[src/rtl/sync_fifo_param_if.sv]
// Handshake and status bundle for sync_fifo_param.
// master drives requests; slave is the FIFO itself.
interface sync_fifo_param_if #(
    parameter int DATA_WIDTH = 8,
    parameter int DEPTH      = 8
);
    localparam int AW = $clog2(DEPTH);

    logic                  w_en;
    logic [DATA_WIDTH-1:0] data_in;
    logic                  r_en;
    logic [DATA_WIDTH-1:0] data_out;
    logic                  full;
    logic                  empty;
    logic                  almost_full;
    logic                  almost_empty;
    logic [AW:0]           count;
    logic                  err_clr;
    logic                  overflow;
    logic                  underflow;

    modport master (
        output w_en, data_in, r_en, err_clr,
        input  data_out, full, empty, almost_full, almost_empty,
        input  count, overflow, underflow
    );

    modport slave (
        input  w_en, data_in, r_en, err_clr,
        output data_out, full, empty, almost_full, almost_empty,
        output count, overflow, underflow
    );
endinterface

[src/rtl/sync_fifo_param.sv]
// Parametrised single-clock FIFO with thresholds, fill count and sticky errors.
// Define SYNC_FIFO_PARAM_FWFT_EN for first-word-fall-through reads.
module sync_fifo_param #(
    parameter int DATA_WIDTH = 8,
    parameter int DEPTH      = 8,
    parameter int AF_LEVEL   = DEPTH - 2,
    parameter int AE_LEVEL   = 2
) (
    input  logic               clk,
    input  logic               arst,
    sync_fifo_param_if.slave   bus
);
    localparam int AW = $clog2(DEPTH);
    localparam logic [AW:0] DEPTH_C = (AW+1)'(DEPTH);
    localparam logic [AW:0] AF_C    = (AW+1)'(AF_LEVEL);
    localparam logic [AW:0] AE_C    = (AW+1)'(AE_LEVEL);
    localparam logic [AW:0] ONE     = {{AW{1'b0}}, 1'b1};

    logic [DATA_WIDTH-1:0] mem [DEPTH];
    logic [AW:0]           wptr;
    logic [AW:0]           rptr;
    logic [AW:0]           cnt;
    logic                  ovf;
    logic                  unf;
    logic                  is_full;
    logic                  is_empty;
    logic                  wr_ok;
    logic                  rd_ok;
    logic [AW-1:0]         widx;
    logic [AW-1:0]         ridx;

    // Flags come from the registered count only, never from w_en/r_en.
    assign is_full  = (cnt == DEPTH_C);
    assign is_empty = (cnt == '0);
    assign wr_ok    = bus.w_en && !is_full;
    assign rd_ok    = bus.r_en && !is_empty;
    assign widx     = wptr[AW-1:0];
    assign ridx     = rptr[AW-1:0];

    always_ff @(posedge clk) begin
        if (wr_ok) begin
            mem[widx] <= bus.data_in;
        end
    end

    always_ff @(posedge clk or posedge arst) begin
        if (arst) begin
            wptr <= '0;
            rptr <= '0;
            cnt  <= '0;
        end else begin
            if (wr_ok) begin
                wptr <= wptr + ONE;
            end
            if (rd_ok) begin
                rptr <= rptr + ONE;
            end
            unique case ({wr_ok, rd_ok})
                2'b10:   cnt <= cnt + ONE;
                2'b01:   cnt <= cnt - ONE;
                default: cnt <= cnt;
            endcase
        end
    end

    // A new error at the same edge as err_clr stays set.
    always_ff @(posedge clk or posedge arst) begin
        if (arst) begin
            ovf <= 1'b0;
            unf <= 1'b0;
        end else begin
            if (bus.w_en && is_full) begin
                ovf <= 1'b1;
            end else if (bus.err_clr) begin
                ovf <= 1'b0;
            end
            if (bus.r_en && is_empty) begin
                unf <= 1'b1;
            end else if (bus.err_clr) begin
                unf <= 1'b0;
            end
        end
    end

`ifdef SYNC_FIFO_PARAM_FWFT_EN
    assign bus.data_out = is_empty ? '0 : mem[ridx];
`else
    logic [DATA_WIDTH-1:0] dout;

    always_ff @(posedge clk or posedge arst) begin
        if (arst) begin
            dout <= '0;
        end else if (rd_ok) begin
            dout <= mem[ridx];
        end
    end

    assign bus.data_out = dout;
`endif

    assign bus.full         = is_full;
    assign bus.empty        = is_empty;
    assign bus.almost_full  = (cnt >= AF_C);
    assign bus.almost_empty = (cnt <= AE_C);
    assign bus.count        = cnt;
    assign bus.overflow     = ovf;
    assign bus.underflow    = unf;
endmodule
[src/flat_wrapper.sv]
// flat-port wrapper written by rule: the top's interface ports become plain ports
module sync_fifo_param_flat 
#(
    parameter int DATA_WIDTH = 8,
    parameter int DEPTH      = 8,
    parameter int AF_LEVEL   = DEPTH - 2,
    parameter int AE_LEVEL   = 2
)
  (clk, arst, bus_w_en, bus_data_in, bus_r_en, bus_err_clr, bus_data_out, bus_full, bus_empty, bus_almost_full, bus_almost_empty, bus_count, bus_overflow, bus_underflow);
  sync_fifo_param_if #(.DATA_WIDTH(DATA_WIDTH), .DEPTH(DEPTH)) bus_i ();
  input  logic clk;
  input  logic arst;
  input wire logic [$bits(bus_i.w_en)-1:0] bus_w_en;
  input wire logic [$bits(bus_i.data_in)-1:0] bus_data_in;
  input wire logic [$bits(bus_i.r_en)-1:0] bus_r_en;
  input wire logic [$bits(bus_i.err_clr)-1:0] bus_err_clr;
  output wire logic [$bits(bus_i.data_out)-1:0] bus_data_out;
  output wire logic [$bits(bus_i.full)-1:0] bus_full;
  output wire logic [$bits(bus_i.empty)-1:0] bus_empty;
  output wire logic [$bits(bus_i.almost_full)-1:0] bus_almost_full;
  output wire logic [$bits(bus_i.almost_empty)-1:0] bus_almost_empty;
  output wire logic [$bits(bus_i.count)-1:0] bus_count;
  output wire logic [$bits(bus_i.overflow)-1:0] bus_overflow;
  output wire logic [$bits(bus_i.underflow)-1:0] bus_underflow;
  assign bus_i.w_en = bus_w_en;
  assign bus_i.data_in = bus_data_in;
  assign bus_i.r_en = bus_r_en;
  assign bus_i.err_clr = bus_err_clr;
  assign bus_data_out = bus_i.data_out;
  assign bus_full = bus_i.full;
  assign bus_empty = bus_i.empty;
  assign bus_almost_full = bus_i.almost_full;
  assign bus_almost_empty = bus_i.almost_empty;
  assign bus_count = bus_i.count;
  assign bus_overflow = bus_i.overflow;
  assign bus_underflow = bus_i.underflow;
  sync_fifo_param #(.DATA_WIDTH(DATA_WIDTH), .DEPTH(DEPTH), .AF_LEVEL(AF_LEVEL), .AE_LEVEL(AE_LEVEL)) u_core (.clk(clk), .arst(arst), .bus(bus_i));
endmodule
[config.mk]
export PLATFORM = asap7
export DESIGN_NAME = sync_fifo_param_flat
export DESIGN_NICKNAME = d
export VERILOG_FILES = /design/src/rtl/sync_fifo_param_if.sv /design/src/rtl/sync_fifo_param.sv /design/src/flat_wrapper.sv
export SDC_FILE = /design/constraint.sdc
export NUM_CORES = 1
export LEC_CHECK = 0
export CAP_MARGIN = 10
export CELL_PAD_IN_SITES_DETAIL_PLACEMENT = 1
export CELL_PAD_IN_SITES_GLOBAL_PLACEMENT = 2
export CORE_MARGIN = 1.5
export CORE_UTILIZATION = 40
export CORNER = TC
export CTS_BUF_LIST = BUFx8_ASAP7_75t_R
export CTS_CLUSTER_DIAMETER = 30
export DETAILED_ROUTE_END_ITERATION = 12
export DONT_BUFFER_PORTS = 1
export PLACE_DENSITY_LB_ADDON = 0.1
export SLEW_MARGIN = 20
export SYNTH_ARGS = -nofsm -noshare
export SYNTH_HDL_FRONTEND = slang
export SYNTH_SLANG_ARGS = --single-unit
[constraint.sdc]
# times in ps, capacitances in fF
create_clock -name clk -period 634 [get_ports clk]
set_input_delay 126.8 -clock clk [delete_from_list [all_inputs] [get_ports clk]]
set_output_delay 126.8 -clock clk [all_outputs]
set_load 0.5 [all_outputs]
==> impl_metrics.csv, run 1 <==
group,metric,value,unit
grt,grt_overflow,0,
floorplanning,row_count,44,
floorplanning,die_w,15.0,um
setup_path,crit_required,682,ps
power,vdd_drop_max,2.22,mV
timing,timing.hold.ws,71.5,ps
setup_path,crit_family,"simple AND/OR/NAND/NOR gates",
setup_path,critical_path.startpoint_type,"register",
synthesis,ys_async_sr_fraction,23.8,%
timing,setup_viol,0,
floorplanning,io_pins,31,
synthesis,synth.cell_area,57.7,um2
power,leakage,41.6,nW
synthesis,ys_ff_latch,84,
detailed_routing,drc,0,
detailed_routing,m3WireLength,531,um
setup_path,cp-end-kind,"register",
place,place_hpwl,762,um
detailed_routing,via_per_inst,6.57,
setup_path,worstPathArrival,399,ps
timing,rsz0062_at_grt,"false",
grt,grt_usage,6.29,%
clocking,post-cts-setup-buffers,0,
synthesis,syn_inst,427,
status,run_status,"finished, final reports clean",
final_layout,stdcell_area,59.5,um2
grt,grt_max_degree,68,
detailed_routing,wl_m4,71,um
timing,fmax,2850,MHz
clocking,numCtsBuffers,9,
grt,grt_pass1_vias,3237,
setup_path,critPathMaxStageDelay,93,ps
timing,period_share,55.4,%
detailed_routing,dr.pass1.iters,4,
final_layout,layout_commonest_cell,"DFFHQNx1",
detailed_routing,m2_length,516,um
clocking,ctsHoldBuffers,0,
clocking,cts_tree,"built",
detailed_routing,routedWlPerCell,2.19,um
setup_path,path_cells,"AND4x2 -> NOR2x1 -> AND2x2 -> FAx1 -> AND3x1 -> AO21x1 -> XNOR2x2",
setup_path,crit_type,"register to register",
final_layout,nets,443,
timing,final-hold-violation-count,0,
floorplanning,coreArea,142,um2
setup_path,slowest_stage,"DFFASRHQNx1",
final_layout,instances_no_fill,522,
clocking,cts-root-buf,"BUFx8",
timing,relSlewSlack,21.1,%
clocking,clk-insertion-delay-late,55,ps
timing,max_slew.worst_pin.slew,252,ps
place,dp.cells,506,
synthesis,syn_avg_cell_area,0.135,um2
floorplanning,start_util,40.5,%
grt,grt_pass1_wl,1.75,mm
clocking,post_cts_resized,0,
clocking,htreeDepth,3,
place,routabilityCongestion,0.516,
synthesis,ys_warn_count,1,
detailed_routing,vias,3427,
floorplanning,die_h,15.0,um
clocking,clkSlewWorstSetupHoldPaths,16,ps
clocking,clock-sinks,84,
power,power_density,13600,mW/mm2
timing,fin_crit,351,ps
timing,finalSetupTns,0,ps
final_layout,drive_above_1_share,20.3,%
final_layout,syn_to_final_growth,3.08,%
run,drv_cap,0,
timing,slew_viol_final,0,
floorplanning,dieArea,225,um2
final_layout,final_cell_mix,"64 x DFFHQNx1, 61 x NOR2x1, 60 x AO21x1",
detailed_routing,top_layer,"M5",
worst_hold_path,hp-class,"register to register",
setup_path,path_buf_inv,0,
detailed_routing,ant_nets,0,
synthesis,synth.distinct_cells,27,
timing,skew,2.69,ps
place,port_buffers,0,
detailed_routing,drt_iter0_markers,70,
synthesis,seq_area_frac_synth,45.5,%
detailed_routing,finalWirelength,1.14,mm
place,postPlaceCellArea,57.5,um2
clocking,cts_buffer_depth,2,
setup_path,critical_path_peak_fanout,12,
final_layout,diodes,0,
synthesis,synthFlopType,"DFFHQNx1",
-- registers in the layout, indices dropped and copies added (netlist names) --
register,count
u_core.bus.overflow,1
u_core.bus.count,4
u_core.bus.underflow,1
u_core.bus.data_out,8
u_core.wptr,3
u_core.rptr,3
u_core.mem,64
-- cells by family after synthesis --
kind of cell	count (synthesis)	synth area share, %
AND/OR/NAND/NOR	126	20.1
adder cells (fa/ha/maj)	1	0.354
AO/OA/AOI/OAI	124	21.4
buffers and inverters	84	10.7
flip-flops	84	45.5
XOR/XNOR	7	1.94
other	1	0.0758
-- synth_stat cells (2+ instances only) --
library cell	instances	area, um2
BUFx2	9	0.656
OAI21x1	3	0.350
XNOR2x2	7	1.12
AO21x2	6	0.612
AO21x1	60	5.25
OR5x1	9	1.05
INVx1	55	2.41
AND3x1	7	0.612
OR3x1	2	0.175
AND4x1	3	0.306
DFFHQNx1	64	18.7
OA21x2	19	1.94
BUFx6f	14	2.04
BUFx3	3	0.262
NOR2x1	61	5.34
NAND2x1	35	3.06
AO22x1	2	0.262
BUFx12f	3	0.787
AND2x2	5	0.437
DFFASRHQNx1	20	7.58
OA211x2	34	3.97
-- power breakdown --
group / internal, W / switching [W] / leakage, nW / total, W
combinational: 0.000179 / 0.000156 / 20.8 / 0.000334
clock: 0.0000554 / 0.0000530 / 2.59 / 0.000108
sequential: 0.000301 / 0.0000650 / 18.3 / 0.000366
-- path summary, 6_finish.rpt --
check	cells past startpoint	startpoint	end	slack, ps
worst max-delay path	7	u_core.bus.count[3]$_DFFE_PP0P_	u_core.bus.count[2]$_DFFE_PP0P_	283
worst min-delay path	2	u_core.mem[6][4]$_DFFE_PP_	u_core.mem[6][4]$_DFFE_PP_	72
worst max register to register	7	u_core.bus.count[3]$_DFFE_PP0P_	u_core.bus.count[2]$_DFFE_PP0P_	283
worst min register to register	2	u_core.mem[6][4]$_DFFE_PP_	u_core.mem[6][4]$_DFFE_PP_	72
max in group asynchronous	1	arst	u_core.wptr[1]$_DFFE_PP0P_	509
min in group asynchronous	1	arst	u_core.bus.data_out[7]$_DFFE_PP0P_	93
-- area by class of cell --
cell class / instances / area [um2]
Clock inverter: 6 / 0.292
Fill cell: 893 / 82.9
Tap cell: 88 / 2.57
Clock buffer: 10 / 1.75
Timing Repair Buffer: 1 / 0.0875
Tie cell: 20 / 0.875
Inverter: 55 / 2.41
Multi-Input combinational cell: 258 / 25.3
Sequential cell: 84 / 26.2
-- worst reg2reg max path: cells and delay by family (launching register included) --
kind,cells,stage delay (ps)
AND/OR/NAND/NOR,4,172
XOR/XNOR,1,35
AO/OA/AOI/OAI,1,18
flip-flops,1,93
adder cells (fa/ha/maj),1,28
-- metal layers --
layer	track usage, %	vias up
M1	-	1387
M2	14.4	1916
M3	11.9	103
M4	2.48	21
M5	1.92	0
M6	0	0
M7	0	-
-- stage by stage --
stage | utilization [%] | power, W | worst slack (ps)
6_report | 41.8 | 0.000808 | 283
5_1_grt | 41.8 | 0.000841 | 267
4_1_cts | 41.8 | 0.000813 | 279
3_5_place_dp | 40.4 | 0.000707 | 280
3_3_place_gp | 40.4 | 0.000703 | 287
2_1_floorplan | - | 0.000693 | 304
Note: power is estimated with default switching activity, not from simulation.
==> run 2, diff against run 1 <==
- CORE_UTILIZATION: 40 -> 39
- clock period: 634 -> 280 ps (I/O delays scaled with it)
==> run 2 against run 1 <==
Final area increased by 5.5%. Sequential share of layout area decreased by 2.3 points. Setup slack got worse by 270 ps. Worst hold slack got worse by 66 ps. Fmax increased by 31%. Sequential power increased by 120%. Clock-buffer cell count increased by 1. Global-route usage about the same. Largest power group is now combinational cells. Highest routed layer unchanged.
==> impl_metrics.csv, run 2 (same netlist as run 1, synthesis figures left out) <==
group,metric,value,unit
status,run_status,"finished, final reports clean",
detailed_routing,m2_length,516,um
floorplanning,start_util,40.0,%
timing,skew,2.96,ps
detailed_routing,ant_nets,0,
detailed_routing,routedWlPerCell,2.12,um
detailed_routing,drc,0,
detailed_routing,m3WireLength,522,um
floorplanning,coreArea,144,um2
final_layout,n_fill_cell,887,
final_layout,multiInputGateArea,25.4,um2
setup_path,reg2reg_depth,8,
grt,grt_pass1_wl,1.77,mm
floorplanning,row_count,44,
final_layout,diodes,0,
clocking,clk-insertion-delay-late,55,ps
worst_hold_path,min_to,"u_core.mem[5][7]$_DFFE_PP_",
detailed_routing,wl_m4,82,um
final_layout,largest_register_ffs,64,
timing,slew_viol_final,0,
place,dp.cells,526,
detailed_routing,finalWirelength,1.15,mm
clocking,clkSlewWorstSetupHoldPaths,18,ps
timing,relSlewSlack,46.1,%
worst_hold_path,hp-class,"primary input to register",
clocking,cts_buffer_depth,2,
timing,layout_setup_ws,11.2,ps
detailed_routing,via_per_inst,6.59,
setup_path,critical_path.startpoint_type,"register",
setup_path,critical_path_peak_fanout,5,
final_layout,drive_above_1_share,25.4,%
clocking,numCtsBuffers,9,
setup_path,r2r_setup_slack,11,ps
timing,rsz0062_at_grt,"false",
worst_hold_path,min_delay_path_depth,1,
setup_path,path_cells,"BUFx3 -> NAND3x2 -> OAI21x1 -> AND2x4 -> FAx1 -> NOR2x1 -> AO21x1 -> XNOR2x2",
timing,period_share,96.0,%
setup_path,r2r_end,"u_core.bus.count[2]$_DFFE_PP0P_",
final_layout,seq_area,26.2,um2
floorplanning,io_pins,31,
detailed_routing,dr.pass1.iters,2,
place,dp_slack,0.612,ps
floorplanning,dieArea,230,um2
setup_path,crit_type,"register to register",
timing,max_slew.worst_pin.slew,172,ps
clocking,post_cts_resized,0,
setup_path,critPathMaxStageDelay,62,ps
setup_path,worstPathArrival,308,ps
place,place_hpwl,783,um
power,power_density,30700,mW/mm2
floorplanning,die_h,15.2,um
timing,fin_crit,269,ps
timing,finalSetupTns,0,ps
power,power,0.00193,W
setup_path,crit_required,319,ps
place,port_buffers,0,
clocking,cts-root-buf,"BUFx8",
grt,grt_max_degree,68,
place,routabilityCongestion,0.527,
power,vdd_drop_max,5.01,mV
setup_path,slowest_stage,"DFFASRHQNx1",
setup_path,r2r_start,"u_core.bus.count[1]$_DFFE_PP0P_",
final_layout,final_cell_mix,"64 x DFFHQNx1, 60 x NOR2x1, 60 x AO21x1",
timing,fmax,3720,MHz
timing,final-hold-violation-count,0,
detailed_routing,vias,3592,
final_layout,largest_register,"u_core.mem",
run,drv_cap,0,
worst_hold_path,worstHoldStart,"bus_data_in[7]",
floorplanning,die_w,15.2,um
timing,setup_viol,0,
detailed_routing,drt_iter0_markers,75,
grt,grt_overflow,0,
clocking,htreeDepth,3,
grt,grt_usage,6.27,%
clocking,cts_tree,"built",
final_layout,syn_to_final_growth,8.79,%
final_layout,instances_no_fill,545,
grt,grt_pass1_vias,3302,
final_layout,layout_commonest_cell,"DFFHQNx1",
setup_path,cp-end-kind,"register",
final_layout,nets,466,
clocking,clock-sinks,84,
power,leakage,47.4,nW
-- run 2: cell types whose count changed in the layout (fill, tap and decap cells not counted) --
cell / before / now
AND2x2: 5 / 4
AND2x4: 0 / 1
BUFx2: 0 / 1
BUFx24: 0 / 1
BUFx3: 1 / 13
BUFx6f: 0 / 9
BUFx8: 10 / 11
INVx1: 59 / 55
INVx2: 2 / 1
INVx3: 0 / 2
INVx5: 0 / 1
INVx6: 0 / 1
NOR2x1: 61 / 60
NOR2x2: 0 / 1
-- run 2: layout make-up --
class / instances / area share [%]
multi-input cells: 258 / 40.5
tie cells: 20 / 1.39
flip-flops and latches: 84 / 41.8
clock buffers: 11 / 3.06
well taps: 88 / 4.09
repair buffers: 24 / 4.71
clock inverters: 5 / 0.673
inverters: 55 / 3.83
-- run 2: worst max-delay path by stage --
stage | start | end | slack [ps] | cells after the start
4_1_cts | u_core.bus.count[0]$_DFFE_PP0P_ | u_core.bus.count[2]$_DFFE_PP0P_ | 9 | 8
5_1_grt | u_core.bus.count[0]$_DFFE_PP0P_ | u_core.bus.count[2]$_DFFE_PP0P_ | 0.7 | 8
3_5_place_dp | u_core.bus.count[2]$_DFFE_PP0P_ | u_core.bus.count[2]$_DFFE_PP0P_ | 0.6 | 7
3_3_place_gp | u_core.bus.count[2]$_DFFE_PP0P_ | u_core.bus.count[2]$_DFFE_PP0P_ | 7 | 7
2_1_floorplan | u_core.bus.count[1]$_DFFE_PP0P_ | u_core.bus.count[2]$_DFFE_PP0P_ | -32 | 9
6_report | u_core.bus.count[1]$_DFFE_PP0P_ | u_core.bus.count[2]$_DFFE_PP0P_ | 11 | 8
-- run 2: power breakdown --
part / internal, W / switching, W / total [W]
logic: 0.000459 / 0.000383 / 0.000842
clock network: 0.000142 / 0.000133 / 0.000274
registers: 0.000680 / 0.000129 / 0.000809
-- run 2: metrics by stage --
| stage | instance area, um2 | hold slack [ps] | util, % |
|---|---|---|---|
| 4_1_cts | 62.7 | 1.51 | 43.4 |
| 6_report | 62.8 | 5.18 | 43.5 |
| 3_3_place_gp | 60.2 | 63.6 | 41.7 |
| 3_5_place_dp | 60.2 | 63.6 | 41.7 |
| 2_1_floorplan | 58.8 | 62.7 | - |
| 5_1_grt | 62.8 | 0.944 | 43.5 |
-- run 2: routing by layer --
metal	GRT usage, %	vias to the layer above	share of wire [%]
M1	-	1434	-
M2	14.9	2006	45
M3	11.7	127	45
M4	1.84	25	7.1
M5	2.19	0	2.8
M6	0	0	0
M7	0	-	0
-- run 2: worst max-delay path, delay by kind of cell (launching register included) --
family,cells,cell delay [ps]
AO/OA/AOI/OAI,2,40
XOR/XNOR,1,29
adder cells (fa/ha/maj),1,28
buffers and inverters,1,30
flip-flops,1,62
AND/OR/NAND/NOR,3,63
-- run 2: repair_timing --
action / in CTS / in global routing
setup endpoints to repair: 1 / 1
gates cloned: 0 / 0
hold endpoints to repair: 0 / 1
setup buffers: 1 / 1
hold buffers: 0 / 1
==> run 3, diff against run 2 <==
- PLACE_DENSITY: not set -> 0.75
- PLACE_DENSITY_LB_ADDON: 0.1 -> not set
==> run 3 against run 2 <==
The run now ends with negative setup slack unresolved. Global-route usage hardly changed. Utilization decreased by 0.38 points. First-iteration DRC count increased by 24%. Clock-buffer cell count decreased by 1. Critical path type unchanged. Setup slack worse by 14 ps. Sequential share of layout area grew 0.37 points. Final area down 0.88%.
==> impl_metrics.csv, run 3 (same netlist as run 1, synthesis figures left out) <==
group,metric,value,unit
status,run_status,"complete, but fails checks",
status,violations,"negative setup slack",
place,place_hpwl,786,um
floorplanning,row_count,44,
timing,final-hold-violation-count,0,
detailed_routing,via_per_inst,6.59,
floorplanning,start_util,40.0,%
final_layout,stdcell_area,62.3,um2
place,port_buffers,0,
setup_path,critical_path_peak_fanout,67,
final_layout,layout_commonest_cell,"DFFHQNx1",
final_layout,drive_above_1_share,24.2,%
floorplanning,io_pins,31,
setup_path,crit_required,329,ps
timing,finalSetupTns,-5.47,ps
final_layout,largest_register,"u_core.mem",
clocking,clkSlewWorstSetupHoldPaths,18,ps
clocking,ctsHoldBuffers,0,
timing,timing.hold.ws,4.65,ps
place,postPlaceCellArea,59.9,um2
timing,slew_viol_final,0,
timing,rsz0062_at_grt,"true",
floorplanning,dieArea,230,um2
floorplanning,coreArea,144,um2
final_layout,largest_register_ffs,64,
floorplanning,die_w,15.2,um
power,power_density,30600,mW/mm2
power,leakage,46.6,nW
final_layout,final_cell_mix,"64 x DFFHQNx1, 60 x NOR2x1, 60 x AO21x1",
detailed_routing,vias,3574,
final_layout,utilization,43.1,%
detailed_routing,finalWirelength,1.14,mm
grt,grt_pass1_vias,3373,
detailed_routing,top_layer,"M5",
clocking,clk-insertion-delay-late,54,ps
run,drv_cap,0,
grt,grt_overflow,0,
setup_path,crit_type,"register to register",
floorplanning,die_h,15.2,um
clocking,numCtsBuffers,9,
timing,relSlewSlack,48.4,%
grt,grt_usage,6.26,%
clocking,cts_buffer_depth,2,
clocking,post_cts_resized,0,
setup_path,critical_path.startpoint_type,"register",
detailed_routing,drc,0,
detailed_routing,dr.pass1.iters,3,
place,routabilityCongestion,0.541,
setup_path,worstPathArrival,332,ps
worst_hold_path,hp-class,"primary input to register",
timing,max_slew.worst_pin.slew,165,ps
setup_path,cp-end-kind,"register",
clocking,clock-sinks,84,
timing,fin_crit,283,ps
power,vdd_drop_max,5.75,mV
detailed_routing,wl_m4,71,um
timing,setup_viol,2,
detailed_routing,m2_length,511,um
detailed_routing,m3WireLength,525,um
grt,grt_pass1_wl,1.78,mm
detailed_routing,ant_nets,0,
timing,layout_setup_ws,-3.16,ps
detailed_routing,drt_iter0_markers,93,
clocking,cts_tree,"built",
clocking,htreeDepth,3,
timing,fmax,3530,MHz
timing,skew,3.20,ps
place,dp.cells,524,
detailed_routing,routedWlPerCell,2.10,um
clocking,cts-root-buf,"BUFx8",
timing,period_share,101,%
grt,grt_max_degree,68,
final_layout,diodes,0,
final_layout,nets,463,
final_layout,instances_no_fill,542,
final_layout,syn_to_final_growth,7.83,%
[run 3: repair_timing]
item / CTS / global route
setup endpoints to repair: 1 / 2
setup buffers: 1 / 1
pin swaps: 0 / 3
[run 3: per-stage QoR]
stage                     total power, W  setup WS, ps
after global routing             0.00198         -3.98
after CTS                        0.00191          1.24
final                            0.00190         -3.16
after floorplan                  0.00157         -32.2
after detailed placement         0.00166          1.63
after global placement           0.00165          5.82
[run 3: power breakdown]
group          switching [W]  total, W  internal (W)
clock network       0.000128  0.000257      0.000129
logic               0.000377  0.000832      0.000455
registers           0.000134  0.000814      0.000680
total               0.000639   0.00190       0.00126
[run 3: worst max-delay path: stages, from the launching register on]
cell and delay (ps):
DFFASRHQNx1 69, BUFx24 37, OA211x2 60, OR5x1 52
OA21x2 21
[run 3: final timing paths]
| path | cells past startpoint | slack, ps | startpoint | endpoint |
|---|---|---|---|---|
| worst min-delay path | 1 | 5 | bus_r_en | u_core.bus.underflow$_DFFE_PP0P_ |
| min in group asynchronous | 1 | 21 | arst | u_core.bus.data_out[1]$_DFFE_PP0P_ |
| worst max register to register | 4 | -3 | u_core.rptr[0]$_DFFE_PP0P_ | u_core.bus.data_out[0]$_DFFE_PP0P_ |
| worst max-delay path | 4 | -3 | u_core.rptr[0]$_DFFE_PP0P_ | u_core.bus.data_out[0]$_DFFE_PP0P_ |
| worst min register to register | 2 | 71 | u_core.mem[6][4]$_DFFE_PP_ | u_core.mem[6][4]$_DFFE_PP_ |
| max in group asynchronous | 1 | 228 | arst | u_core.bus.count[3]$_DFFE_PP0P_ |
[run 3: cell type report]
class	count	area, um2
clock buffers	10	1.75
flip-flops and latches	84	26.2
repair buffers	21	2.60
clock inverters	6	0.408
fillers	903	82.1
well taps	88	2.57
tie cells	20	0.875
inverters	55	2.41
multi-input cells	258	25.4
[run 3: per-layer routing]
metal	up-vias	global-route usage (%)
M2	2018	14.7
M7	-	0
M6	0	0
M5	0	1.99
M3	106	11.8
M1	1427	-
M4	23	2.03
